**src/rtl/serial_arith_pkg.sv**
```systemverilog
// Shared types and helpers for the bit-serial arithmetic family: FSM state,
// mode encoding, counter sizing and the 2:1 mux primitive the cells are built from.
package serial_arith_pkg;

    typedef enum logic [1:0] {
        IDLE  = 2'd0,
        SHIFT = 2'd1,
        DONE  = 2'd2
    } state_t;

    localparam logic MODE_ADD = 1'b0;
    localparam logic MODE_SUB = 1'b1;

    // The bit counter only has to hold WIDTH-1.
    function automatic int cnt_width(input int width);
        return $clog2(width);
    endfunction

    // i[1] is selected when s = 1, matching the {i1, i0} ordering used by the cells.
    function automatic logic mux2(input logic [1:0] i, input logic s);
        return i[s];
    endfunction

endpackage

```
**src/rtl/serial_addsub_mux_if.sv**
```systemverilog
// Start/busy/done handshake and operand/result bus of serial_addsub_mux.
// The controller drives through master; the arithmetic unit sits on slave.
interface serial_addsub_mux_if #(
    parameter int WIDTH = 8
);
    logic             start;
    logic             mode;
    logic [WIDTH-1:0] a;
    logic [WIDTH-1:0] b;
    logic             busy;
    logic             done;
    logic [WIDTH-1:0] result;
    logic             cout;
    logic             ovf;

    modport master (
        output start, mode, a, b,
        input  busy, done, result, cout, ovf
    );

    modport slave (
        input  start, mode, a, b,
        output busy, done, result, cout, ovf
    );
endinterface

```
**src/rtl/fas_mux_cell.sv**
```systemverilog
// One-bit full adder / full subtractor built from three 2:1 muxes.
// mode = MODE_SUB turns the carry path into a borrow path for a - b.
module fas_mux_cell
    import serial_arith_pkg::*;
(
    input  logic a_i,
    input  logic b_i,
    input  logic c,
    input  logic mode,
    output logic y,
    output logic c_next
);
    logic t;
    logic a_eff;

    // Subtract borrows exactly where an adder would carry with a inverted.
    assign a_eff  = a_i ^ (mode == MODE_SUB);

    assign t      = mux2({~b_i, b_i}, a_i);
    assign y      = mux2({~t, t}, c);
    assign c_next = mux2({a_eff | b_i, a_eff & b_i}, c);

endmodule

```
**src/rtl/serial_addsub_mux.sv**
```systemverilog
// Bit-serial adder/subtractor: LSB-first through one fas_mux_cell and a carry flop.
// Define SERIAL_ADDSUB_OVF_EN to build the signed-overflow output; otherwise ovf is 0.
module serial_addsub_mux
    import serial_arith_pkg::*;
#(
    parameter int WIDTH = 8
) (
    input  logic               clk,
    input  logic               rst,
    serial_addsub_mux_if.slave bus
);
    localparam int CW = cnt_width(WIDTH);

    state_t state_q, state_d;

    logic [WIDTH-1:0] a_q, a_d;
    logic [WIDTH-1:0] b_q, b_d;
    logic [WIDTH-2:0] acc_q, acc_d;
    logic [WIDTH-1:0] result_q, result_d;
    logic [CW-1:0]    cnt_q, cnt_d;
    logic             mode_q, mode_d;
    logic             c_q, c_d;
    logic             cout_q, cout_d;

    logic y;
    logic c_next;
    logic load;
    logic last;

    assign load = bus.start && (state_q != SHIFT);
    assign last = (state_q == SHIFT) && (cnt_q == '0);

    fas_mux_cell u_cell (
        .a_i    (a_q[0]),
        .b_i    (b_q[0]),
        .c      (c_q),
        .mode   (mode_q),
        .y      (y),
        .c_next (c_next)
    );

    // NOTE: sequential state uses <= so every flop samples pre-edge values.
    always_ff @(posedge clk) begin
        if (rst) begin
            state_q <= IDLE;
        end else begin
            state_q <= state_d;
        end
    end

    // NOTE: default first so no path through the case leaves state_d unassigned (no latch).
    always_comb begin
        state_d = state_q;
        case (state_q)
            IDLE:    if (bus.start) state_d = SHIFT;
            SHIFT:   if (cnt_q == '0) state_d = DONE;
            DONE:    state_d = bus.start ? SHIFT : IDLE;
            default: state_d = IDLE;
        endcase
    end

    always_comb begin
        bus.busy = (state_q == SHIFT);
        bus.done = (state_q == DONE);
    end

    always_comb begin
        a_d      = a_q;
        b_d      = b_q;
        mode_d   = mode_q;
        c_d      = c_q;
        cnt_d    = cnt_q;
        acc_d    = acc_q;
        result_d = result_q;
        cout_d   = cout_q;

        if (load) begin
            a_d    = bus.a;
            b_d    = bus.b;
            mode_d = bus.mode;
            c_d    = 1'b0;
            cnt_d  = CW'(WIDTH - 1);
        end else if (state_q == SHIFT) begin
            a_d   = a_q >> 1;
            b_d   = b_q >> 1;
            c_d   = c_next;
            cnt_d = cnt_q - 1'b1;
            acc_d = (WIDTH-1)'({y, acc_q} >> 1);
            // The partial sum stays internal; result only moves on the final bit.
            if (last) begin
                result_d = {y, acc_q};
                cout_d   = c_next;
            end
        end
    end

    always_ff @(posedge clk) begin
        if (rst) begin
            a_q      <= '0;
            b_q      <= '0;
            mode_q   <= MODE_ADD;
            c_q      <= 1'b0;
            cnt_q    <= '0;
            acc_q    <= '0;
            result_q <= '0;
            cout_q   <= 1'b0;
        end else begin
            a_q      <= a_d;
            b_q      <= b_d;
            mode_q   <= mode_d;
            c_q      <= c_d;
            cnt_q    <= cnt_d;
            acc_q    <= acc_d;
            result_q <= result_d;
            cout_q   <= cout_d;
        end
    end

    assign bus.result = result_q;
    assign bus.cout   = cout_q;

`ifdef SERIAL_ADDSUB_OVF_EN
    logic ovf_q, ovf_d;

    // On the last bit c_q is the carry/borrow into the MSB and c_next the one out of it.
    always_comb begin
        ovf_d = ovf_q;
        if (last) ovf_d = c_q ^ c_next;
    end

    always_ff @(posedge clk) begin
        if (rst) begin
            ovf_q <= 1'b0;
        end else begin
            ovf_q <= ovf_d;
        end
    end

    assign bus.ovf = ovf_q;
`else
    assign bus.ovf = 1'b0;
`endif

endmodule

```
**src/flat_wrapper.sv**
```systemverilog
// flat-port wrapper written by rule: the top's interface ports become plain ports
module serial_addsub_mux_flat import serial_arith_pkg::*;
#(
    parameter int WIDTH = 8
)
  (clk, rst, bus_start, bus_mode, bus_a, bus_b, bus_busy, bus_done, bus_result, bus_cout, bus_ovf);
  serial_addsub_mux_if #(.WIDTH(WIDTH)) bus_i ();
  input  logic clk;
  input  logic rst;
  input wire logic [$bits(bus_i.start)-1:0] bus_start;
  input wire logic [$bits(bus_i.mode)-1:0] bus_mode;
  input wire logic [$bits(bus_i.a)-1:0] bus_a;
  input wire logic [$bits(bus_i.b)-1:0] bus_b;
  output wire logic [$bits(bus_i.busy)-1:0] bus_busy;
  output wire logic [$bits(bus_i.done)-1:0] bus_done;
  output wire logic [$bits(bus_i.result)-1:0] bus_result;
  output wire logic [$bits(bus_i.cout)-1:0] bus_cout;
  output wire logic [$bits(bus_i.ovf)-1:0] bus_ovf;
  assign bus_i.start = bus_start;
  assign bus_i.mode = bus_mode;
  assign bus_i.a = bus_a;
  assign bus_i.b = bus_b;
  assign bus_busy = bus_i.busy;
  assign bus_done = bus_i.done;
  assign bus_result = bus_i.result;
  assign bus_cout = bus_i.cout;
  assign bus_ovf = bus_i.ovf;
  serial_addsub_mux #(.WIDTH(WIDTH)) u_core (.clk(clk), .rst(rst), .bus(bus_i));
endmodule
```
**config.mk**
```make
export PLATFORM = ihp-sg13g2
export DESIGN_NAME = serial_addsub_mux_flat
export DESIGN_NICKNAME = d
export VERILOG_FILES = /design/src/rtl/serial_arith_pkg.sv /design/src/rtl/serial_addsub_mux_if.sv /design/src/rtl/fas_mux_cell.sv /design/src/rtl/serial_addsub_mux.sv /design/src/flat_wrapper.sv
export SDC_FILE = /design/constraint.sdc
export NUM_CORES = 1
export LEC_CHECK = 0
export BUFFER_PORTS_ARGS = -buffer_cell sg13g2_buf_1
export CORE_MARGIN = 25
export CORE_UTILIZATION = 53
export CTS_BUF_LIST = sg13g2_buf_2 sg13g2_buf_4 sg13g2_buf_8
export DETAILED_ROUTE_END_ITERATION = 8
export HOLD_SLACK_MARGIN = 0.1
export PLACE_DENSITY = 0.77
export SYNTH_ARGS = -nofsm -noshare
export SYNTH_HDL_FRONTEND = slang
export SYNTH_HIERARCHICAL = 1
export SYNTH_SLANG_ARGS = --single-unit
export TNS_END_PERCENT = 5
```
**constraint.sdc**
```tcl
create_clock -name clk -period 1.4 [get_ports clk]
set_input_delay 0 -clock clk [delete_from_list [all_inputs] [get_ports clk]]
set_output_delay 0 -clock clk [all_outputs]
set_load 0.05 [all_outputs]
```
==> out/summary.md, run 1 <==
The run finished with clean final reports. The horizontal extent of the die came out at 131.2 um. The post-synthesis instance area is 0.003491 mm2. The worst-case headroom to the max-slew limit is 0.9109, and the via count of the first global-routing pass is 1645. The tools report the post-synthesis cell count as 201.

The run gives 0 as the setup-violating endpoint count in the final report. Timing would allow up to 776.0 MHz. For the final RePlAce weighted congestion, the log shows 0.4805. The clock transition at the registers of the reported paths was 0.04 ns.

The global-route Metal2 utilization came out at 0.1339. The well tap count was 0; the highest net fanout along the worst path was 8. Setup repair after global routing left no endpoint under its margin. In this run the most used layer during global routing was Metal2.

The hold path startpoint was bus_start. The sequential cell area fraction in the yosys report was 0.5473; the global routing usage on Metal4 was 0.0005284. STA classifies the critical path startpoint as a register. In this run the number of H-tree levels came out at 3. The average instance area after synthesis works out to 17.37 um2.

The tools report the startpoint of the worst register-to-register path as u_core/state_q[1]. Entering global routing, the biggest net connects 9 pins. After routing, the total negative slack on setup checks comes to 0 ns. Across all setup checks in the final design, the least slack found is 0.1114 ns.

Summing over every cut layer, the via total after detailed routing is 1548. The first-pass iteration count of the detailed router is 4, and the number of placement rows is 21. Summed over all nets, wire length on Metal4 after detailed routing comes to 122 um. For the total global routing track utilization, the log shows 0.05066. The cell sitting at the root of the clock tree is a sg13g2_buf_4. The final count of pins violating max slew was 0.

In the final routing, the length of wire on Metal2 measures 3.238 mm. Counting instances, the worst hold path has a depth of 4. Wire segments on Metal3 add up to 2.554 mm in the final route. The clock reaches the later pin of the worst-skew pair after 0.23 ns.

TritonCTS built the clock tree. The tools report the routing usage on Metal3 as 0.07508. The area growth from synthesis to layout is 28.27%.

The tools report the total wire length as 5.919 mm. The library cell used most frequently in the layout, excluding fill and tap cells, is sg13g2_buf_1. The detailed router finished its first iteration with 92 violations. At the worst endpoint, the required time is 1.50 ns.

The period utilization works out to 0.9205. The floorplan step defined a die boundary enclosing 0.01720 mm2. The initial antenna violation count was 0; the final global-route overflow total was 0.

In this run the count of I/O pins placed on the die edge is 32. In this run, CTS created clock tree buffers numbering 9. The logs give 39 for the clock sink total and 0.006401 mm2 for the core region area.

Initial core utilization: 0.5454. The clock passes through at most 2 buffers. The minimum clock period after layout is 1.289 ns, and the actual slew at the worst max-slew pin is 0.2234 ns.

Synthesis inferred 39 register bits. The run gives 1.39 ns as the data arrival at the endpoint of the critical path. The detail route stage leaves a number of antenna-violating nets equal to 0.

The die outline height was 131.2 um. The repair_antennas step left the layout with diodes totalling 0. The cell depth of the worst flop-to-flop path is 6.

Leaving out fill and tap cells, the most frequent cells in the layout are sg13g2_buf_1 (46), sg13g2_dfrbpq_1 (39), sg13g2_tiehi (39), sg13g2_nor2_1 (31), sg13g2_dlygate4sd3_1 (21). The tools report the number of buffers added for setup after CTS as 0. Share of post-route cells with drive strength above 1: 0.1016. STA classifies the critical path endpoint as a register. In this run the worst hold path is classified as in2reg.

The worst setup path is of the reg2reg kind. The logs give 0.3041 ns for the post-place setup slack and 0.005178 ns for the clock tree skew after final layout. Detailed-route DRC error count: 0. The total power was 2.338 mW.

VDD sags by at most 0.006502 V. The tool flagged a number of max-cap violations equal to 0. For this design the static power due to leakage is 145.1 nW. The number of buffers inserted by port buffering is 30. The post-detailed-placement half-perimeter wirelength was 4.300 mm; the layout net count was 326. The number of synthesis warnings came out at 5. In this run the worst setup path begins at u_core/state_q[1]. The tools report the total count of hold-check failures in the final report as 0.

Dividing total power by cell area gives a power density of 522.0 mW/mm2. The run gives 24 as the post-synthesis cell type count. Dividing the detail-routed via count by the number of cells gives 5.075.

For the number of max-fanout violations in the final report, the log shows 0. Dividing the detail-routed wire length by the instance count gives 19.41 um. The first global-routing pass estimated 9.806 mm of wire.
==> cells in the mapped netlist <==
cell type	number	area share
sg13g2_a21oi_1	16	0.042
sg13g2_a21oi_2	9	0.037
sg13g2_and2_1	2	0.0052
sg13g2_buf_1	10	0.021
sg13g2_buf_2	2	0.0052
sg13g2_buf_4	1	0.0042
sg13g2_buf_8	1	0.0068
sg13g2_dfrbpq_1	39	0.55
sg13g2_inv_1	4	0.0062
sg13g2_mux2_1	14	0.073
sg13g2_nand2_1	18	0.037
sg13g2_nand2_2	9	0.028
sg13g2_nand2b_1	11	0.029
sg13g2_nand3_1	2	0.0052
sg13g2_nor2_1	31	0.064
sg13g2_nor2b_1	3	0.0078
sg13g2_nor3_1	20	0.052
sg13g2_nor3_2	1	0.0047
sg13g2_o21ai_1	2	0.0052
sg13g2_or2_1	1	0.0026
sg13g2_tiehi	1	0.0021
sg13g2_tielo	1	0.0021
sg13g2_xnor2_1	2	0.0083
sg13g2_xor2_1	1	0.0042
==> area by class of cell <==
| class | count | area (um2) |
|---|---|---|
| clock inverter | 1 | 5.443 |
| multi-input combinational | 142 | 1415 |
| inverter | 4 | 21.77 |
| timing repair buffer | 70 | 704.0 |
| sequential | 39 | 1911 |
| tie | 40 | 290.3 |
| clock buffer | 9 | 130.6 |
| fill | 304 | 1923 |
==> final timing paths <==
kind	to	slack (ns)
setup / recovery	u_core/mode_q	0.11
hold / removal	u_core/b_q[6]	0.20
setup reg to reg	u_core/mode_q	0.11
hold reg to reg	u_core/bus.result[0]	0.30
==> stage by stage <==
stage	hold WS, ns	utilization	instance area, um2	instances
final	0.2037	0.6995	4478	305
after global routing	0.2006	0.6995	4478	305
after CTS	0.1988	0.6990	4474	305
after detailed placement	0.1823	0.6242	3995	274
after global placement	0.1810	0.6242	3995	274
after floorplan	0.1093	-	3767	239
==> kinds of logic (layout without fill, tap and decap cells) <==
logic type,Yosys count,count (layout),share of synthesized area
buffers and inverters,18,84,0.04314
and+or+nand+nor,98,98,0.2360
DFF,39,39,0.5473
muxes,14,14,0.07277
xor gates and xnor gates,3,3,0.01247
other,2,40,0.004158
AOI/OAI and AO/OA,27,27,0.08420
==> repair_timing <==
| action | in CTS | in global routing |
|---|---|---|
| endpoints found under the hold margin | 17 | 0 |
| setup endpoints to repair | 0 | 2 |
| resized for setup | 0 | 2 |
| hold buffers | 21 | 0 |
==> layer usage <==
metal   up-vias  share of wire
Metal1      857              -
Metal2      660           0.55
Metal3       29           0.43
Metal4        2          0.021
Metal5        -        0.00068
==> critical path, stage by stage, from the launching register on <==
cell                  delay, ns
sg13g2_dfrbpq_1            0.19
sg13g2_nand2b_1            0.10
sg13g2_buf_1               0.17
sg13g2_buf_2               0.16
sg13g2_nand3_1             0.09
sg13g2_dlygate4sd3_1       0.40
sg13g2_a21oi_1             0.06
==> where the power goes <==
group	switching, mW	internal [mW]	total [mW]
Clock	0.238	0.237	0.475
Combinational	0.133	0.122	0.256
Sequential	0.0260	1.58	1.61
Total	0.397	1.94	2.34
==> sequential cells by signal, indices dropped and copies added (netlist names) <==
signal and cells:
u_core/bus.result 8, u_core/mode_q 1, u_core/acc_q 7, u_core/cnt_q 3
u_core/state_q 2, u_core/a_q 8, u_core/c_q 1, u_core/bus.cout 1
u_core/b_q 8
Power figures use the tool's default switching activity.
==> run 2, diff against run 1 <==
Settings changed: CTS_BUF_LIST sg13g2_buf_2 sg13g2_buf_4 sg13g2_buf_8 to sg13g2_buf_4 sg13g2_buf_8 sg13g2_buf_16, CTS_CLUSTER_DIAMETER from default to 40, GPL_TIMING_DRIVEN from default to 0.
==> out/summary.md, run 2 (same netlist as run 1, synthesis figures left out) <==
The flow ran to the end, and the final reports show no timing, DRC or antenna violations. Setup violations remaining at the end of the flow were counted as 0. The tools report the total leakage power as 142.3 nW. Total area of sequential cells: 0.001911 mm2.

The floorplan has 21 rows. The post-detailed-placement half-perimeter wirelength is 4.998 mm. In this run the clock root is driven by a sg13g2_buf_4. Dividing total power by cell area gives a power density of 521.0 mW/mm2. The tools report the initial antenna violation count as 0.

The tools report the wire length of the first global-routing pass as 10.04 mm. The clock latency reported for the late side of the worst-skew pair is 0.22 ns. The library cell used most frequently in the layout, excluding fill and tap cells, is sg13g2_buf_1.

Summed over all layers, the routed wires come to 6.379 mm. The actual slew at the worst max-slew pin works out to 0.2256 ns. The internal reg-to-reg setup slack is 0.14 ns. STA classifies the critical path endpoint as a register. The layout has 303 filler cells. From bottom edge to top edge, the die measures 131.2 um. The total global routing track utilization is 0.05170. The via count of the first global-routing pass was 1657; the H-tree level count was 3.

The worst-case IR drop observed on VDD is 0.008137 V. The total count of hold-check failures in the final report is 0. The count of nets left with antenna violations once routing finished came out at 0. The layer flagged by global routing as most heavily used is Metal2.

The design received a total of 0 well taps at floorplan. The area of all placed cells without fillers is 0.004512 mm2. Setup repair after global routing left no endpoint under its margin. The combined area of the multi-input logic cells is 0.001415 mm2, and the average wire per standard cell is 20.64 um. Final global-route overflow total: 0. In the layout the commonest cells are sg13g2_buf_1 (49), sg13g2_dfrbpq_1 (39), sg13g2_tiehi (39), sg13g2_nor2_1 (31), sg13g2_nor3_1 (20).

After clock tree synthesis, the setup repair step added 0 buffers. The design draws 2.351 mW. Along the worst hold path, the cell count comes to 4. In the post-route analysis, the smallest setup slack over all paths is 0.1449 ns.

Max-cap violations in this run came to 0. The global routing usage on Metal4 is 0. The tools report the die outline area as 0.01720 mm2. The period utilization works out to 0.8965. The worst setup path is launched from a register. Measured along the x axis, the die boundary spans 131.2 um. The logs give 0.5454 for the initial core utilization and -0.09516 ns for the post-place setup slack.

The endpoint identified for the worst register-to-register timing path is u_core/bus.cout. Number of max-fanout violations in the final report: 0. After floorplanning, the core was sized to cover 0.006401 mm2.

The setup path with the least slack is of type reg2reg. Input and output buffers added on the ports amount to 28. The startpoint of the worst register-to-register path was u_core/state_q[0]. The data arrival at the endpoint of the critical path came out at 1.35 ns. The min-delay analysis places its worst path in the category in2reg.

Compared with the post-synthesis result, the final layout area differs by 29.26%. Worst-case headroom to the max-slew limit: 0.9100. No sink is reached through more buffers than the 2 on the longest clock path. Global-route Metal2 utilization: 0.1382. The first TritonRoute pass finished after 4 iterations.

The clock tree skew after final layout is 0.005887 ns, and the vias per cell is 5.003. After detailed routing, the number of remaining DRC violations is 0. The routing usage on Metal3 is 0.07589, and the number of top-level pins is 32. For this run, the top clock speed supported by timing is 796.8 MHz. Final count of pins violating max slew: 0. The hold path startpoint is bus_start.

The highest net fanout along the worst path works out to 8. Entering global routing, the biggest net connects 9 pins. The clock period could shrink to 1.255 ns. The placed instances occupy a cell area of 0.004072 mm2.

The worst hold endpoint was u_core/b_q[1]. The repair_antennas step left the layout with diodes totalling 0. After the first detailed-routing iteration, the DRC count stood at 55. TritonCTS built the clock tree. The share of post-route cells with drive strength above 1 was 0.1133.

After clock tree synthesis, the clock-pin slew on the worst setup and hold paths is 0.04 ns. At the end of the flow, the number of nets in the layout was 330. The clock drives 39 sinks. The clock buffer count from CTS is 9.

The number of cells on the worst reg-to-reg path is 9. Summing over every cut layer, the via total after detailed routing is 1546. Data on the critical path is required at its endpoint by 1.50 ns. Routability-driven placement finished with a final weighted congestion of 0.4807.
[run 2: changes by cell type in the layout (fill, tap and decap cells not counted)]
cell,previous run,this run
sg13g2_buf_2,3,4
sg13g2_buf_4,9,11
sg13g2_dlygate4sd3_1,21,18
sg13g2_buf_8,0,1
sg13g2_buf_1,46,49
[run 2: how the worst max path moves through the flow]
| stage | from | endpoint | cells past startpoint |
|---|---|---|---|
| after floorplan | u_core/state_q[1] | u_core/a_q[0] | 6 |
| after global placement | u_core/state_q[0] | u_core/bus.result[7] | 6 |
| after detailed placement | u_core/state_q[0] | u_core/bus.cout | 9 |
| after CTS | u_core/state_q[0] | u_core/bus.cout | 9 |
| after global routing | u_core/state_q[0] | u_core/bus.cout | 9 |
| final | u_core/state_q[0] | u_core/bus.cout | 9 |
[run 2: power by group]
part	switching [mW]	internal, mW
combinational	0.139	0.126
sequential	0.0267	1.58
clock	0.241	0.237
total	0.407	1.94
[run 2: layout make-up]
cell class              count  share of cell area
clock inverters             1            0.001206
clock buffers               9             0.02895
repair buffers             60              0.1351
tie cells                  40             0.06433
plain buffers              14             0.02855
flip-flops and latches     39              0.4234
inverters                   4            0.004825
multi-input cells         142              0.3136
[run 2: repair_timing]
action,CTS,global route
gates cloned,0,0
hold endpoints to repair,22,0
endpoints found under the setup margin,8,8
resized for setup,2,2
hold buffers,18,0
[run 2: worst max-delay path, cell delays in order (launching register included)]
cell and delay, ns:
sg13g2_dfrbpq_1 0.20, sg13g2_nand2b_1 0.07, sg13g2_buf_4 0.08, sg13g2_buf_2 0.11, sg13g2_nor3_2 0.14, sg13g2_buf_4 0.15
sg13g2_buf_8 0.08, sg13g2_buf_2 0.15, sg13g2_nand2_2 0.08, sg13g2_a21oi_2 0.06
[run 2: layer usage]
layer | vias to the layer above | wire length (um)
Metal5 | - | 0
Metal4 | 0 | 97
Metal3 | 28 | 2589
Metal2 | 652 | 3693
Metal1 | 866 | -
[run 2: through the flow]
stage / util / cells / hold WS [ns] / TNS (ns)
after floorplan: - / 239 / 0.1093 / 0
after global placement: 0.6202 / 267 / 0.1727 / 0
after detailed placement: 0.6361 / 281 / 0.1685 / -0.6438
after CTS: 0.7038 / 309 / 0.1008 / 0
after global routing: 0.7049 / 309 / 0.1170 / 0
final: 0.7049 / 309 / 0.1055 / 0
==> run 3, diff against run 2 <==
Settings changed: ABC_AREA from default to 1.
==> out/summary.md, run 3 <==
Adding up every negative setup slack in the final design gives 0 ns. The final count of pins violating max slew came out at 0. The number of vias after detailed routing was 1685.

After clock tree synthesis, the clock-pin slew on the worst setup and hold paths is 0.04 ns. The fraction of synthesized cell area taken by the top area cell type is 0.5462, and the total global routing track utilization is 0.05453. Buffers placed on the I/O ports in this run total 30. The clock share of power is 0.204. The number of diodes added for antenna fixing was 0. In this run the horizontal extent of the chip is 131.2 um.

The final RePlAce weighted congestion is 0.4883. The leading cell type in the layout, fill and taps excluded is sg13g2_nand2_1. Sorting the synthesized cells by how often they occur yields sg13g2_nand2_1 (66), sg13g2_dfrbpq_1 (39), sg13g2_nor2_1 (36), sg13g2_nand3_1 (25), sg13g2_inv_1 (18). The clock period could shrink to 1.217 ns. The worst setup path is of the reg2reg kind.

Entering global routing, the biggest net connects 9 pins. In the post-synthesis netlist, the biggest area contributors are sg13g2_dfrbpq_1 (55%), sg13g2_nand2_1 (14%), sg13g2_nor2_1 (7.5%). Total power per unit cell area: 521.8 mW/mm2.

The remaining number of nets flagged by the antenna check after routing is 0, and the average wire per standard cell is 18.60 um. After synthesis, the largest family of logic cells by area is simple AND/OR/NAND/NOR gates. Relative to the synthesized area, the layout overhead comes to 29.56%.

The sequential cell area fraction in the yosys report came out at 0.5462. The leading register cell type out of synthesis is sg13g2_dfrbpq_1. For the first-pass iteration count of the detailed router, the log shows 4. The logs give 1.32 ns for the data arrival at the endpoint of the critical path and 0.1826 ns for the worst-case setup margin in the final layout.

The layout net count is 372. In this run the worst path has a maximum fanout of 8. The tools report the clock buffer count from CTS as 9. The tools report the part of the total power dissipated in combinational logic as 0.112.

The netlist uses 18 different library cells. The logs give 39 for the clock sink total and 0 for the well tap count. STA classifies the critical path endpoint as a register. The worst register-to-register path begins at u_core/state_q[1].

After floorplanning, the core was sized to cover 0.006401 mm2. The wire length of the first global-routing pass was 10.54 mm. The number of max-fanout violations in the final report was 0; the switching power summed over all nets was 427.9 uW. Setup repair after global routing left no endpoint under its margin. Hold path startpoint: u_core/bus.result[5]. Summed over all cells, the static leakage comes to 137.8 nW. The worst hold endpoint is u_core/bus.result[5]. Prior to clock tree synthesis, the placed netlist has a worst setup slack of 0.1810 ns.

The number of synthesis warnings is 5, and the initial antenna violation count is 0. In the synthesized netlist, the number of instances is 241. Number of placement rows: 21.

The biggest area contributor in the post-synthesis netlist is sg13g2_dfrbpq_1. The detailed router finished its first iteration with 96 violations. The highest ir drop seen on vdd is 0.005354 V. Counting instances, the worst hold path has a depth of 2. The total count of hold-check failures in the final report was 0.

For the final global-route overflow total, the log shows 0. The later pin in the worst-skew pair is clocked with a latency of 0.23 ns. By instance count, the leading cell after synthesis is sg13g2_nand2_1.

Clock tree skew after final layout: 0.003719 ns. The die is 131.2 um tall. The die covers 0.01722 mm2. The run gives 0.684 as the register share of total power. In this run the cell area measured after placement is 0.004086 mm2. The total wire length came out at 6.530 mm. At the pin with the least slew margin, the transition time is 0.2278 ns. The run finished with clean final reports. Cell internal power was estimated by the tool at 1.937 mW. Across the run, the number of max-cap violations was 0. The detailed-route DRC error count was 0; the share of post-route cells with drive strength above 1 was 0.04558. Fraction of the core area covered by cells at the end of the flow: 0.7081. For the initial core utilization, the log shows 0.5465.

After synthesis the netlist holds a flip-flop and latch count of 39. The startpoint type of the worst setup path was a register. The cell depth of the worst flop-to-flop path works out to 8. The fraction of the mapped netlist area in compound gates is 0.06275, and the worst-case headroom to the max-slew limit is 0.9091. Setup slack on the worst reg-to-reg path comes out at 0.18 ns.

The switching power as a share of total power came out at 0.1809. For the worst setup path, the data required time is 1.50 ns. The simple logic cell fraction of the synthesized area works out to 0.3221.

The fraction of synthesized area in multiplexers was 0; the vias per cell was 4.801. The finished cells cover 0.004532 mm2. The H-tree level count came out at 3.

Maximum count of clock buffers along a single path: 2. The top cell types in the final layout, fill and taps aside, are sg13g2_nand2_1 (66), sg13g2_buf_1 (51), sg13g2_dfrbpq_1 (39), sg13g2_tiehi (39), sg13g2_nor2_1 (36). The tools report the endpoint of the most critical register-to-register path as u_core/cnt_q[0]. 32 I/O pins were placed. For the via count of the first global-routing pass, the log shows 1748. The period utilization works out to 0.8696.

Class of the tightest hold or removal check: reg2reg. The run gives 0 as the setup-violating endpoint count in the final report. The timing-limited maximum frequency is 821.4 MHz. TritonCTS built the clock tree. In this run the mean area of a mapped cell was 14.52 um2.

The tree is rooted in a sg13g2_buf_4. The post-detailed-placement half-perimeter wirelength was 4.818 mm; the total power was 2.365 mW. The post-synthesis instance area was 0.003498 mm2; the xor/xnor share of the synthesized area was 0.008299.
-- run 3: changes by cell type after synthesis, sizes merged, moves of 10 or more --
cell    delta
mux2      -14
nand3     +23
nand2     +40
nand2b    -11
nor3      -21
nor2b     +11
a21oi     -10
inv       +14
-- run 3: metal layers --
| layer | part of all wire | global-route usage | wire length [um] | vias to the layer above |
|---|---|---|---|---|
| Metal3 | 0.40 | 0.07854 | 2598 | 25 |
| Metal2 | 0.59 | 0.1477 | 3827 | 687 |
| Metal4 | 0.016 | 0 | 104 | 0 |
| Metal5 | 0 | 0 | 0 | - |
| Metal1 | - | - | - | 973 |
-- run 3: what timing repair did --
| action | in CTS | in global routing |
|---|---|---|
| hold buffers | 19 | 0 |
| endpoints found under the hold margin | 22 | 0 |
| gates resized for setup | 0 | 0 |
| setup buffers | 0 | 0 |
-- run 3: cells by family (layout without fill, tap and decap cells) --
family | Yosys count | after routing
other | 2 | 40
DFF | 39 | 39
AOI/OAI and AO/OA | 24 | 24
xor gates and xnor gates | 2 | 2
and+or+nand+nor | 144 | 144
buffers and inverters | 30 | 102
-- run 3: metrics by stage --
stage               hold slack, ns  instances
floorplan                  0.08764        279
CTS                         0.2987        351
global route                0.3124        351
finish                      0.2954        351
detailed placement          0.1858        322
global placement            0.1865        309
-- run 3: worst max-delay path: stages, from the launching register on --
cell and delay [ns]:
sg13g2_dfrbpq_1 0.19, sg13g2_inv_1 0.04, sg13g2_nand2_1 0.09, sg13g2_buf_2 0.11, sg13g2_buf_1 0.17, sg13g2_buf_2 0.14
sg13g2_buf_1 0.17, sg13g2_nand2_1 0.08, sg13g2_a21oi_1 0.09
-- run 3: how the worst max path moves through the flow --
stage                                 start         endpoint  slack [ns]
after detailed placement  u_core/state_q[1]  u_core/cnt_q[0]        0.18
after global placement    u_core/state_q[0]  u_core/bus.cout        0.44
after CTS                 u_core/state_q[1]  u_core/cnt_q[0]        0.17
final                     u_core/state_q[1]  u_core/cnt_q[0]        0.18
after floorplan           u_core/state_q[0]       u_core/c_q        0.47
after global routing      u_core/state_q[1]  u_core/cnt_q[0]        0.05
-- run 3: layout make-up --
type	count	area, um2
buffer	12	99.79
clock buffer	9	130.6
clock inverter	1	5.443
fill	322	1869
inverter	18	97.98
multi-input combinational	170	1375
sequential	39	1911
tie	40	290.3
timing repair buffer	62	622.3
-- run 3: power groups by stage --
stage          registers [mW]  clock network (mW)  logic (mW)
6_report                 1.62               0.483       0.264
5_1_grt                  1.62               0.534       0.297
4_1_cts                  1.62               0.493       0.261
3_5_place_dp             1.64                   0       0.228
3_3_place_gp             1.63                   0       0.211
2_1_floorplan            1.64                   0       0.151
